File: src/rtl/bram_port_arbiter_if.sv
// Requester-side and BRAM-side signals of the shared BRAM port arbiter.
// The slave modport is the arbiter; the master modport is the requesters plus the BRAM.
interface bram_port_arbiter_if #(
    parameter int NUM_REQ    = 4,
    parameter int ADDR_WIDTH = 4,
    parameter int DATA_WIDTH = 8
);
    logic [NUM_REQ-1:0]            req_valid;
    logic [NUM_REQ-1:0]            req_ready;
    logic [NUM_REQ-1:0]            req_we;
    logic [NUM_REQ*ADDR_WIDTH-1:0] req_addr;
    logic [NUM_REQ*DATA_WIDTH-1:0] req_wdata;
    logic [NUM_REQ-1:0]            rsp_valid;
    logic [DATA_WIDTH-1:0]         rsp_data;
    logic [ADDR_WIDTH-1:0]         bram_addr;
    logic                          bram_we;
    logic [DATA_WIDTH-1:0]         bram_wdata;
    logic [DATA_WIDTH-1:0]         bram_rdata;

    modport slave (
        input  req_valid, req_we, req_addr, req_wdata, bram_rdata,
        output req_ready, rsp_valid, rsp_data, bram_addr, bram_we, bram_wdata
    );

    modport master (
        output req_valid, req_we, req_addr, req_wdata, bram_rdata,
        input  req_ready, rsp_valid, rsp_data, bram_addr, bram_we, bram_wdata
    );
endinterface

File: src/rtl/bram_port_arbiter.sv
// Round-robin arbiter with bounded bursts sharing one single-port BRAM among NUM_REQ
// requesters; read data is steered back one cycle after the read is accepted.
module bram_port_arbiter #(
    parameter int NUM_REQ    = 4,
    parameter int ADDR_WIDTH = 4,
    parameter int DATA_WIDTH = 8,
    parameter int BURST_MAX  = 4
) (
    input logic                clk,
    input logic                rst_n,
    bram_port_arbiter_if.slave bus
);
    localparam int IDX_W = (NUM_REQ > 1) ? $clog2(NUM_REQ) : 1;
    localparam int CNT_W = $clog2(BURST_MAX + 1);
    localparam logic [CNT_W-1:0] CNT_MAX  = CNT_W'(BURST_MAX);
    localparam logic [IDX_W-1:0] IDX_LAST = IDX_W'(NUM_REQ - 1);

    logic [IDX_W-1:0]   last_q, last_d;
    logic [CNT_W-1:0]   cnt_q, cnt_d;
    logic [NUM_REQ-1:0] rd_pend_q, rd_pend_d;

    logic [ADDR_WIDTH-1:0] addr_arr  [NUM_REQ];
    logic [DATA_WIDTH-1:0] wdata_arr [NUM_REQ];

    genvar gi;
    generate
        for (gi = 0; gi < NUM_REQ; gi++) begin : g_unpack
            assign addr_arr[gi]  = bus.req_addr[gi*ADDR_WIDTH +: ADDR_WIDTH];
            assign wdata_arr[gi] = bus.req_wdata[gi*DATA_WIDTH +: DATA_WIDTH];
        end
    endgenerate

    logic [IDX_W-1:0]   start_idx;
    logic [IDX_W-1:0]   grant_idx;
    logic               grant_any;
    logic [NUM_REQ-1:0] grant_oh;

    // Circular scan from start_idx; the owner of an unfinished burst is scanned first.
    always_comb begin
        logic [IDX_W-1:0] cand;
        cand      = '0;
        start_idx = (cnt_q < CNT_MAX) ? last_q
                  : ((last_q == IDX_LAST) ? '0 : last_q + 1'b1);
        grant_any = 1'b0;
        grant_idx = '0;
        for (int k = 0; k < NUM_REQ; k++) begin
            cand = IDX_W'((int'(start_idx) + k) % NUM_REQ);
            if (!grant_any && bus.req_valid[cand]) begin
                grant_any = 1'b1;
                grant_idx = cand;
            end
        end
        // Nothing is granted or driven to the BRAM while reset is held.
        if (!rst_n) begin
            grant_any = 1'b0;
        end
        grant_oh = '0;
        if (grant_any) begin
            grant_oh[grant_idx] = 1'b1;
        end
    end

    always_comb begin
        last_d    = last_q;
        cnt_d     = cnt_q;
        rd_pend_d = '0;
        if (grant_any) begin
            last_d = grant_idx;
            if (grant_idx == last_q) begin
                cnt_d = (cnt_q == CNT_MAX) ? CNT_MAX : cnt_q + 1'b1;
            end else begin
                cnt_d = CNT_W'(1);
            end
            if (!bus.req_we[grant_idx]) begin
                rd_pend_d = grant_oh;
            end
        end else begin
            // An idle cycle ends the burst so the next search begins past the last grantee.
            cnt_d = CNT_MAX;
        end
    end

    always_ff @(posedge clk or negedge rst_n) begin
        if (!rst_n) begin
            last_q    <= IDX_LAST;
            cnt_q     <= CNT_MAX;
            rd_pend_q <= '0;
        end else begin
            last_q    <= last_d;
            cnt_q     <= cnt_d;
            rd_pend_q <= rd_pend_d;
        end
    end

    assign bus.req_ready  = grant_oh;
    assign bus.bram_we    = grant_any & bus.req_we[grant_idx];
    assign bus.bram_addr  = grant_any ? addr_arr[grant_idx]  : '0;
    assign bus.bram_wdata = grant_any ? wdata_arr[grant_idx] : '0;
    assign bus.rsp_valid  = rd_pend_q;
    assign bus.rsp_data   = bus.bram_rdata;
endmodule

File: src/flat_wrapper.sv
// flat-port wrapper written by rule: the top's interface ports become plain ports
module bram_port_arbiter_flat 
#(
    parameter int NUM_REQ    = 4,
    parameter int ADDR_WIDTH = 4,
    parameter int DATA_WIDTH = 8,
    parameter int BURST_MAX  = 4
)
  (clk, rst_n, bus_req_valid, bus_req_we, bus_req_addr, bus_req_wdata, bus_bram_rdata, bus_req_ready, bus_rsp_valid, bus_rsp_data, bus_bram_addr, bus_bram_we, bus_bram_wdata);
  bram_port_arbiter_if #(.NUM_REQ(NUM_REQ), .ADDR_WIDTH(ADDR_WIDTH), .DATA_WIDTH(DATA_WIDTH)) bus_i ();
  input logic clk;
  input logic rst_n;
  input wire logic [$bits(bus_i.req_valid)-1:0] bus_req_valid;
  input wire logic [$bits(bus_i.req_we)-1:0] bus_req_we;
  input wire logic [$bits(bus_i.req_addr)-1:0] bus_req_addr;
  input wire logic [$bits(bus_i.req_wdata)-1:0] bus_req_wdata;
  input wire logic [$bits(bus_i.bram_rdata)-1:0] bus_bram_rdata;
  output wire logic [$bits(bus_i.req_ready)-1:0] bus_req_ready;
  output wire logic [$bits(bus_i.rsp_valid)-1:0] bus_rsp_valid;
  output wire logic [$bits(bus_i.rsp_data)-1:0] bus_rsp_data;
  output wire logic [$bits(bus_i.bram_addr)-1:0] bus_bram_addr;
  output wire logic [$bits(bus_i.bram_we)-1:0] bus_bram_we;
  output wire logic [$bits(bus_i.bram_wdata)-1:0] bus_bram_wdata;
  assign bus_i.req_valid = bus_req_valid;
  assign bus_i.req_we = bus_req_we;
  assign bus_i.req_addr = bus_req_addr;
  assign bus_i.req_wdata = bus_req_wdata;
  assign bus_i.bram_rdata = bus_bram_rdata;
  assign bus_req_ready = bus_i.req_ready;
  assign bus_rsp_valid = bus_i.rsp_valid;
  assign bus_rsp_data = bus_i.rsp_data;
  assign bus_bram_addr = bus_i.bram_addr;
  assign bus_bram_we = bus_i.bram_we;
  assign bus_bram_wdata = bus_i.bram_wdata;
  bram_port_arbiter #(.NUM_REQ(NUM_REQ), .ADDR_WIDTH(ADDR_WIDTH), .DATA_WIDTH(DATA_WIDTH), .BURST_MAX(BURST_MAX)) u_core (.clk(clk), .rst_n(rst_n), .bus(bus_i));
endmodule
File: config.mk
export PLATFORM = ihp-sg13g2
export DESIGN_NAME = bram_port_arbiter_flat
export DESIGN_NICKNAME = d
export VERILOG_FILES = /design/src/rtl/bram_port_arbiter_if.sv /design/src/rtl/bram_port_arbiter.sv /design/src/flat_wrapper.sv
export SDC_FILE = /design/constraint.sdc
export NUM_CORES = 1
export LEC_CHECK = 0
export BUFFER_PORTS_ARGS = -buffer_cell sg13g2_buf_2
export CAP_MARGIN = 25
export CORE_MARGIN = 20
export CORE_UTILIZATION = 41
export DETAILED_ROUTE_END_ITERATION = 10
export HOLD_SLACK_MARGIN = 0.06
export MAX_ROUTING_LAYER = Metal4
export PLACE_DENSITY_LB_ADDON = 0.05
export SLEW_MARGIN = 0
export SYNTH_ARGS = -nofsm -noshare
export SYNTH_HDL_FRONTEND = slang
export SYNTH_SLANG_ARGS = --single-unit
File: constraint.sdc
create_clock -name clk -period 2.07 [get_ports clk]
set_clock_uncertainty 0.05 [all_clocks]
set_input_delay 0.1035 -clock clk [delete_from_list [all_inputs] [get_ports clk]]
set_output_delay 0.1035 -clock clk [all_outputs]
set_load 0.02 [all_outputs]
==> results.py, run 1 <==
metrics = {
    "status": {
        "status": "completed",
    },
    "routing": {
        "vias": 1776,
        "wl_metal3_um": 3120,
        "avgRoutedWirePerCell_um": 22.4,
        "drt-pass1-iter-count": 4,
        "wl_metal2_um": 3980,
        "drtIter0Drc": 74,
        "drc": 0,
        "wl_metal4_um": 81,
        "postRouteAntennaNets": 0,
        "vias_per_cell": 5.55,
        "drt_wl_total_um": 7180,
    },
    "cts": {
        "clockBufferDepth": 2,
        "cts.sinks": 9,
        "cts_max_level": 1,
        "clkTransAtPathRegs_ns": 0.04,
        "cts_tree": "built",
        "root_buffer": "buf_4",
        "clock_latency_ns": 0.16,
        "cts_buffers": 3,
    },
    "finish": {
        "area.growth.synth_to_final_pct": 37.4,
        "layout.nets": 387,
        "drive_gt1_frac": 0.322,
        "final_core_util": 0.613,
        "multi_input_area_um2": 1730,
        "regArea_um2": 443,
        "diodes": 0,
        "fill_cells": 355,
    },
    "timing": {
        "fanout_violations": 0,
        "maxSlewViolCount": 0,
        "fin_crit_ns": 1.93,
        "grt_setup_unrepaired": "no",
        "finalHoldViolCount": 0,
        "holdWs_ns": 0.0894,
        "fmax_ghz": 0.518,
        "max_slew_margin": 0.913,
        "finalCritPeriodShare": 0.933,
        "tns_ns": 0,
        "setup_viol": 0,
        "worst_slew_pin_slew_ns": 0.217,
    },
    "worst_setup_path": {
        "r2r_cells": 11,
        "endpoint_kind": "output pin",
        "timing.reg2reg.setup_slack_ns": 0.40,
        "arrival_ns": 1.78,
        "worstSetupPathType": "register to output pin",
        "worst_setup_path_start_kind": "register",
        "worstPathRequired_ns": 1.92,
        "critPathMaxFanout": 8,
    },
    "floorplan": {
        "taps": 0,
        "rows": 19,
        "placeableCoreArea_um2": 5550,
        "die_x_um": 118,
        "initial_core_util": 0.446,
        "dieArea_um2": 13900,
        "die_h_um": 118,
        "top_level_ports": 95,
    },
    "place": {
        "dp_hpwl_um": 5770,
        "port-buffer-count": 78,
        "gp_congestion": 0.748,
    },
    "global_routing": {
        "grt_max_degree": 9,
        "antenna_found_initial": 0,
        "overflow": 0,
        "track_usage": 0.0950,
        "grt_pass1_wl_um": 11000,
        "first_global_vias": 1799,
    },
    "synth": {
        "synthCells": 221,
        "synth_nets": 287,
        "synth-seq-cells": 9,
        "ys.flop_type": "dfrbpq_1",
        "synth_area_um2": 2480,
        "ys_types": 28,
        "syn_avg_cell_area_um2": 11.2,
        "synthTopCellsByArea": "dfrbpq_1, o21ai_1, a21oi_1",
        "yosys.area.top_type": "dfrbpq_1",
        "ys_seq_area_frac": 0.178,
        "synth_top_area_share": 0.178,
        "ys_warn_count": 1,
    },
    "run": {
        "cap_violations": 0,
    },
    "hold_path": {
        "hold_path_class": "input pin to async pin",
    },
}
## metal layers
layer,track usage,share of wire
Metal5,-,0
Metal4,0.00171,0.011
Metal3,0.103,0.43
Metal2,0.177,0.55
## area by class of cell
class / count / area share
timing repair buffer: 123 / 0.335
clock buffer: 3 / 0.0128
clock inverter: 1 / 0.00160
multi-input combinational: 176 / 0.508
sequential: 9 / 0.130
inverter: 8 / 0.0128
## sequential cells by signal, summed over array words and instances (netlist names)
name / flops
u_core.cnt_q: 3
u_core.bus.rsp_valid: 4
u_core.last_q: 2
## Yosys cell counts, types with 2 or more instances
library cell,n
buf_1,10
a21o_1,3
nor2b_1,5
a22oi_1,4
buf_8,2
nand2b_1,2
buf_4,2
and2_1,2
a21oi_1,33
o21ai_1,35
nand2_1,10
mux2_1,8
or2_1,13
dfrbpq_1,9
xnor2_1,5
inv_1,8
nor3_1,5
nand3_1,27
nor2_1,15
a21oi_2,2
buf_2,14
## critical path: stages (launching register included)
cell and delay [ns]:
dfrbpq_2 0.20, buf_4 0.10, buf_1 0.09, nor2b_1 0.09
a22oi_1 0.10, and4_1 0.23, a21oi_2 0.10, or3_2 0.24
buf_2 0.13, nand3_1 0.06, a21oi_1 0.07, or2_1 0.11
buf_2 0.10
## repair_timing
item / CTS / global route
hold buffers: 4 / 0
setup endpoints to repair: 15 / 17
pin swaps: 4 / 5
cloned: 0 / 0
hold endpoints to repair: 4 / 0
setup buffers: 5 / 7
gates resized for setup: 0 / 13
## stage by stage
stage | setup WS (ns) | cells | instance area (um2)
2_1_floorplan | 0.307 | 221 | 2480
3_3_place_gp | 0.114 | 300 | 3130
3_5_place_dp | 0.0479 | 300 | 3130
4_1_cts | 0.0193 | 313 | 3310
5_1_grt | 0.00282 | 320 | 3400
6_report | 0.139 | 320 | 3400
## final timing paths
kind	from	end
setup / recovery	u_core.cnt_q[2]	bus_bram_wdata[1]
hold / removal	rst_n	u_core.cnt_q[2]
setup reg to reg	u_core.last_q[0]	u_core.cnt_q[0]
hold reg to reg	u_core.cnt_q[0]	u_core.cnt_q[1]
max in group asynchronous	rst_n	u_core.bus.rsp_valid[3]
min in group clk	bus_bram_rdata[3]	bus_rsp_data[3]
## cells by family after synthesis
logic type / synth area share
simple gates: 0.297
xor+xnor: 0.0352
compound gates: 0.294
mux: 0.0667
flops: 0.178
buf+inv: 0.129
## layout by cell type (no fill, tap or decap), types with 2 or more instances in the layout
cell type / netlist / final
buf_4: 2 / 6
nor2b_1: 5 / 5
nand2b_1: 2 / 2
nand3_1: 27 / 27
xnor2_1: 5 / 5
mux2_1: 8 / 8
a21oi_1: 33 / 32
nor3_1: 5 / 5
buf_2: 14 / 86
o21ai_1: 35 / 35
or2_1: 13 / 13
a21o_1: 3 / 3
dfrbpq_1: 9 / 8
nand2_1: 10 / 9
dlygate4sd3_1: 0 / 4
a22oi_1: 4 / 4
buf_8: 2 / 2
buf_1: 10 / 28
a21oi_2: 2 / 3
and2_1: 2 / 2
nor2_1: 15 / 15
inv_1: 8 / 9
Power of run 1 is left out: the tool's default activity adds up to more than one toggle a clock period on the data nets, which glitch-free logic cannot reach.
==> inputs of run 2 (changes only) <==
- HOLD_SLACK_MARGIN: 0.06 -> 0.12
==> results.py, run 2 (same netlist as run 1, synthesis figures left out) <==
metrics = {
    "routing": {
        "wl_metal3_um": 3120,
        "wl_metal4_um": 72,
        "drt_wl_total_um": 7190,
        "avgRoutedWirePerCell_um": 22.4,
        "drt-pass1-iter-count": 4,
        "vias_per_cell": 5.53,
        "wl_metal2_um": 4000,
        "drtIter0Drc": 88,
        "vias": 1776,
        "drc": 0,
        "postRouteAntennaNets": 0,
    },
    "timing": {
        "max_slew_margin": 0.913,
        "maxSlewViolCount": 0,
        "fmax_ghz": 0.518,
        "tns_ns": 0,
        "worst_slew_pin_slew_ns": 0.217,
        "finalCritPeriodShare": 0.933,
        "fanout_violations": 0,
        "fin_crit_ns": 1.93,
        "grt_setup_unrepaired": "no",
        "setup_viol": 0,
        "finalHoldViolCount": 0,
    },
    "place": {
        "port-buffer-count": 78,
        "dp_cells": 300,
        "gp_congestion": 0.748,
        "place_area_um2": 3130,
        "dp_hpwl_um": 5770,
    },
    "worst_setup_path": {
        "critPathMaxFanout": 8,
        "worstPathRequired_ns": 1.92,
        "arrival_ns": 1.78,
        "endpoint_kind": "output pin",
        "cpLargestDelayFamily": "simple AND/OR/NAND/NOR gates",
        "critical_path.max_stage_delay_ns": 0.24,
        "timing.reg2reg.setup_slack_ns": 0.40,
        "worst_setup_path_start_kind": "register",
        "slowest_stage": "or3_2",
        "cp.depth": 12,
        "cpMostUsedCell": "buf_2",
        "r2r_cells": 11,
        "path_cells": "buf_4 > buf_1 > nor2b_1 > a22oi_1 > and4_1 > a21oi_2 > or3_2 > buf_2 > nand3_1 > a21oi_1 > or2_1 > buf_2",
        "path_buf_inv": 4,
        "worstSetupPathType": "register to output pin",
    },
    "floorplan": {
        "die_h_um": 118,
        "rows": 19,
        "die_x_um": 118,
        "initial_core_util": 0.446,
        "dieArea_um2": 13900,
        "placeableCoreArea_um2": 5550,
        "taps": 0,
        "top_level_ports": 95,
    },
    "hold_path": {
        "hold_path_class": "input pin to output pin",
        "hold_depth": 0,
    },
    "global_routing": {
        "grt_pass1_wl_um": 11000,
        "track_usage": 0.0950,
        "overflow": 0,
        "first_global_vias": 1799,
        "grt_max_degree": 9,
        "antenna_found_initial": 0,
    },
    "finish": {
        "area.growth.synth_to_final_pct": 38.0,
        "diodes": 0,
        "final_cell_area_um2": 3420,
        "final_cells": 321,
        "final_core_util": 0.616,
        "largest_reg_flops": 4,
        "drive_gt1_frac": 0.321,
        "final_cell_mix": "buf_2, o21ai_1, a21oi_1",
        "final_common_cell": "buf_2",
        "layout.nets": 388,
    },
    "cts": {
        "cts_buffers": 3,
        "clock_latency_ns": 0.16,
        "clkTransAtPathRegs_ns": 0.04,
        "cts_tree": "built",
        "cts_max_level": 1,
        "root_buffer": "buf_4",
        "clockBufferDepth": 2,
        "cts.sinks": 9,
    },
    "run": {
        "cap_violations": 0,
    },
    "status": {
        "status": "completed",
    },
}
## run 2: cell count changes in the layout (fill, tap and decap cells not counted)
cell,delta
dlygate4sd3_1,+1
## run 2: worst paths after layout
check	start	to
setup / recovery	u_core.cnt_q[2]	bus_bram_wdata[1]
hold / removal	bus_bram_rdata[3]	bus_rsp_data[3]
setup reg to reg	u_core.last_q[0]	u_core.cnt_q[0]
hold reg to reg	u_core.cnt_q[0]	u_core.cnt_q[1]
max in group asynchronous	rst_n	u_core.bus.rsp_valid[3]
min in group asynchronous	rst_n	u_core.cnt_q[2]
## run 2: metrics by stage
stage                     hold WS, ns  worst slack (ns)
final                           0.157             0.139
after global routing            0.157           0.00282
after CTS                       0.157            0.0193
after detailed placement        0.157            0.0479
after global placement          0.157             0.114
after floorplan                 0.112             0.307
## run 2: routing by layer
layer / part of all wire / track usage
Metal2: 0.56 / 0.177
Metal3: 0.43 / 0.103
Metal5: 0 / -
Metal4: 0.010 / 0.00171
## run 2: final cells by class
type	instances	area, um2
clock inverters	1	5.44
multi-input cells	176	1730
fillers	355	2130
inverters	8	43.5
flip-flops and latches	9	443
clock buffers	3	43.5
repair buffers	124	1160
## run 2: repair_timing
item / CTS / global route
setup buffers: 5 / 7
endpoints found under the setup margin: 15 / 17
pin swaps: 4 / 5
endpoints found under the hold margin: 6 / 0
gates resized for setup: 0 / 13
hold buffers: 5 / 0
gates cloned: 0 / 0
Power of run 2 is left out for the same reason.
==> inputs of run 3 (changes only) <==
- ABC_AREA: unset -> 1
==> results.py, run 3 <==
metrics = {
    "status": {
        "status": "completed",
    },
    "finish": {
        "regArea_um2": 445,
        "final_cell_mix": "buf_2, nand2_1, nand3_1",
        "fill_cells": 346,
        "final_common_cell": "buf_2",
        "largest_reg_flops": 4,
        "final_cells": 333,
        "diodes": 0,
        "drive_gt1_frac": 0.360,
        "layout.nets": 400,
        "multi_input_area_um2": 1650,
        "area.growth.synth_to_final_pct": 35.1,
        "final_cell_area_um2": 3240,
    },
    "synth": {
        "ys_seq_area_frac": 0.184,
        "synth.most_common_cell": "nand2_1",
        "ys_types": 22,
        "ys.flop_type": "dfrbpq_1",
        "syn_avg_cell_area_um2": 10.2,
        "synth-seq-cells": 9,
        "ys_warn_count": 1,
        "synth_nets": 302,
        "synth_area_um2": 2400,
        "synthTopCellsByArea": "nand2_1, dfrbpq_1, nand3_1",
        "synth_top_area_share": 0.224,
        "netlist_top_cells_count": "nand2_1, nand3_1, nor2_1, inv_1, nor2b_1",
        "synthCells": 236,
        "yosys.area.top_type": "nand2_1",
    },
    "place": {
        "gp_congestion": 0.749,
        "place_area_um2": 3020,
        "dp_cells": 312,
        "dp_hpwl_um": 5340,
        "port-buffer-count": 78,
    },
    "cts": {
        "cts_tree": "built",
        "cts_max_level": 1,
        "clockBufferDepth": 2,
        "cts.sinks": 9,
        "cts_buffers": 3,
        "clkTransAtPathRegs_ns": 0.04,
        "clock_latency_ns": 0.16,
        "root_buffer": "buf_4",
    },
    "global_routing": {
        "first_global_vias": 1669,
        "antenna_found_initial": 0,
        "grt_pass1_wl_um": 9850,
        "overflow": 0,
        "track_usage": 0.0883,
        "grt_max_degree": 9,
    },
    "routing": {
        "drtIter0Drc": 56,
        "postRouteAntennaNets": 0,
        "wl_metal4_um": 111,
        "wl_metal3_um": 3070,
        "drt-pass1-iter-count": 4,
        "wl_metal2_um": 3160,
        "vias_per_cell": 4.97,
        "vias": 1654,
        "drc": 0,
        "avgRoutedWirePerCell_um": 19.1,
        "drt_wl_total_um": 6350,
    },
    "run": {
        "cap_violations": 0,
    },
    "timing": {
        "fin_crit_ns": 1.92,
        "setup_viol": 0,
        "maxSlewViolCount": 0,
        "fanout_violations": 0,
        "worst_slew_pin_slew_ns": 0.186,
        "max_slew_margin": 0.926,
        "finalCritPeriodShare": 0.926,
        "finalHoldViolCount": 0,
        "fmax_ghz": 0.521,
    },
    "worst_setup_path": {
        "critPathMaxFanout": 6,
        "r2r_start": "u_core.last_q[0]",
        "path_cells": "xnor2_1 > buf_2 > o21ai_1 > nand2b_1 > nand2_2 > nand3_1 > inv_1 > nor2_2 > buf_1 > buf_1 > nand3_1 > nand2_2 > nor2_2 > nor2b_2 > buf_2",
        "arrival_ns": 1.76,
        "worstSetupPathType": "register to output pin",
        "worst_setup_path_start_kind": "register",
        "slowest_stage": "dfrbpq_2",
        "critical_path.max_stage_delay_ns": 0.21,
        "r2r_end": "u_core.bus.rsp_valid[3]",
        "worstPathRequired_ns": 1.92,
        "timing.reg2reg.setup_slack_ns": 0.39,
        "r2r_cells": 13,
        "endpoint_kind": "output pin",
    },
    "floorplan": {
        "top_level_ports": 95,
        "die_x_um": 116,
        "dieArea_um2": 13600,
        "taps": 0,
        "placeableCoreArea_um2": 5450,
        "rows": 19,
        "initial_core_util": 0.440,
        "die_h_um": 116,
    },
    "hold_path": {
        "hold_path_class": "input pin to register",
        "holdPathEnd": "u_core.bus.rsp_valid[3]",
        "min-delay-start": "bus_req_we[1]",
        "hold_depth": 4,
    },
}
## run 3: logic make-up (layout without fill, tap and decap cells)
kind of cell	after synthesis	after routing	share of synthesized area
buffers and inverters	36	133	0.129
AO/OA/AOI/OAI	6	6	0.0227
AND/OR/NAND/NOR	180	180	0.634
XOR/XNOR	5	5	0.0303
flip-flops	9	9	0.184
## run 3: metal layers
| metal | up-vias | part of all wire | global-route usage |
|---|---|---|---|
| Metal1 | 937 | - | - |
| Metal2 | 690 | 0.50 | 0.145 |
| Metal3 | 27 | 0.48 | 0.112 |
| Metal4 | 0 | 0.017 | 0 |
| Metal5 | - | 0 | - |
## run 3: worst max-delay path, delay by kind of cell, from the launching register on
kind	cells	cell delay (ns)
buf+inv	5	0.48
xor+xnor	1	0.11
simple gates	8	0.62
compound gates	1	0.18
flops	1	0.21
## run 3: cell type report
type	count	area share
inverter	17	0.0291
sequential	9	0.137
multi-input combinational	191	0.509
clock inverter	1	0.00168
timing repair buffer	112	0.309
clock buffer	3	0.0134
## run 3: timing repair
item,CTS,global route
pin swaps,1,9
setup endpoints to repair,13,13
hold buffers,1,0
gates resized for setup,0,12
hold endpoints to repair,3,0
setup buffers,1,15
## run 3: worst max path at each step
stage | slack (ns) | cells past startpoint | startpoint | to
after CTS | 0.01 | 15 | u_core.last_q[0] | bus_bram_addr[3]
after global routing | -0.03 | 15 | u_core.last_q[0] | bus_bram_wdata[0]
after floorplan | 0.52 | 15 | u_core.last_q[0] | bus_bram_addr[0]
final | 0.15 | 15 | u_core.last_q[0] | bus_bram_we
after detailed placement | 0.11 | 16 | u_core.last_q[0] | bus_bram_addr[0]
after global placement | 0.15 | 16 | u_core.last_q[0] | bus_bram_addr[3]
## run 3: metrics by stage
step,util,TNS [ns],hold WS [ns],setup slack (ns)
floorplan,-,0,0.151,0.516
finish,0.595,0,0.138,0.152
global route,0.595,-0.135,0.157,-0.0310
global placement,0.554,0,0.157,0.149
detailed placement,0.554,0,0.157,0.113
CTS,0.568,0,0.136,0.0132
Power of run 3 is left out for the same reason.
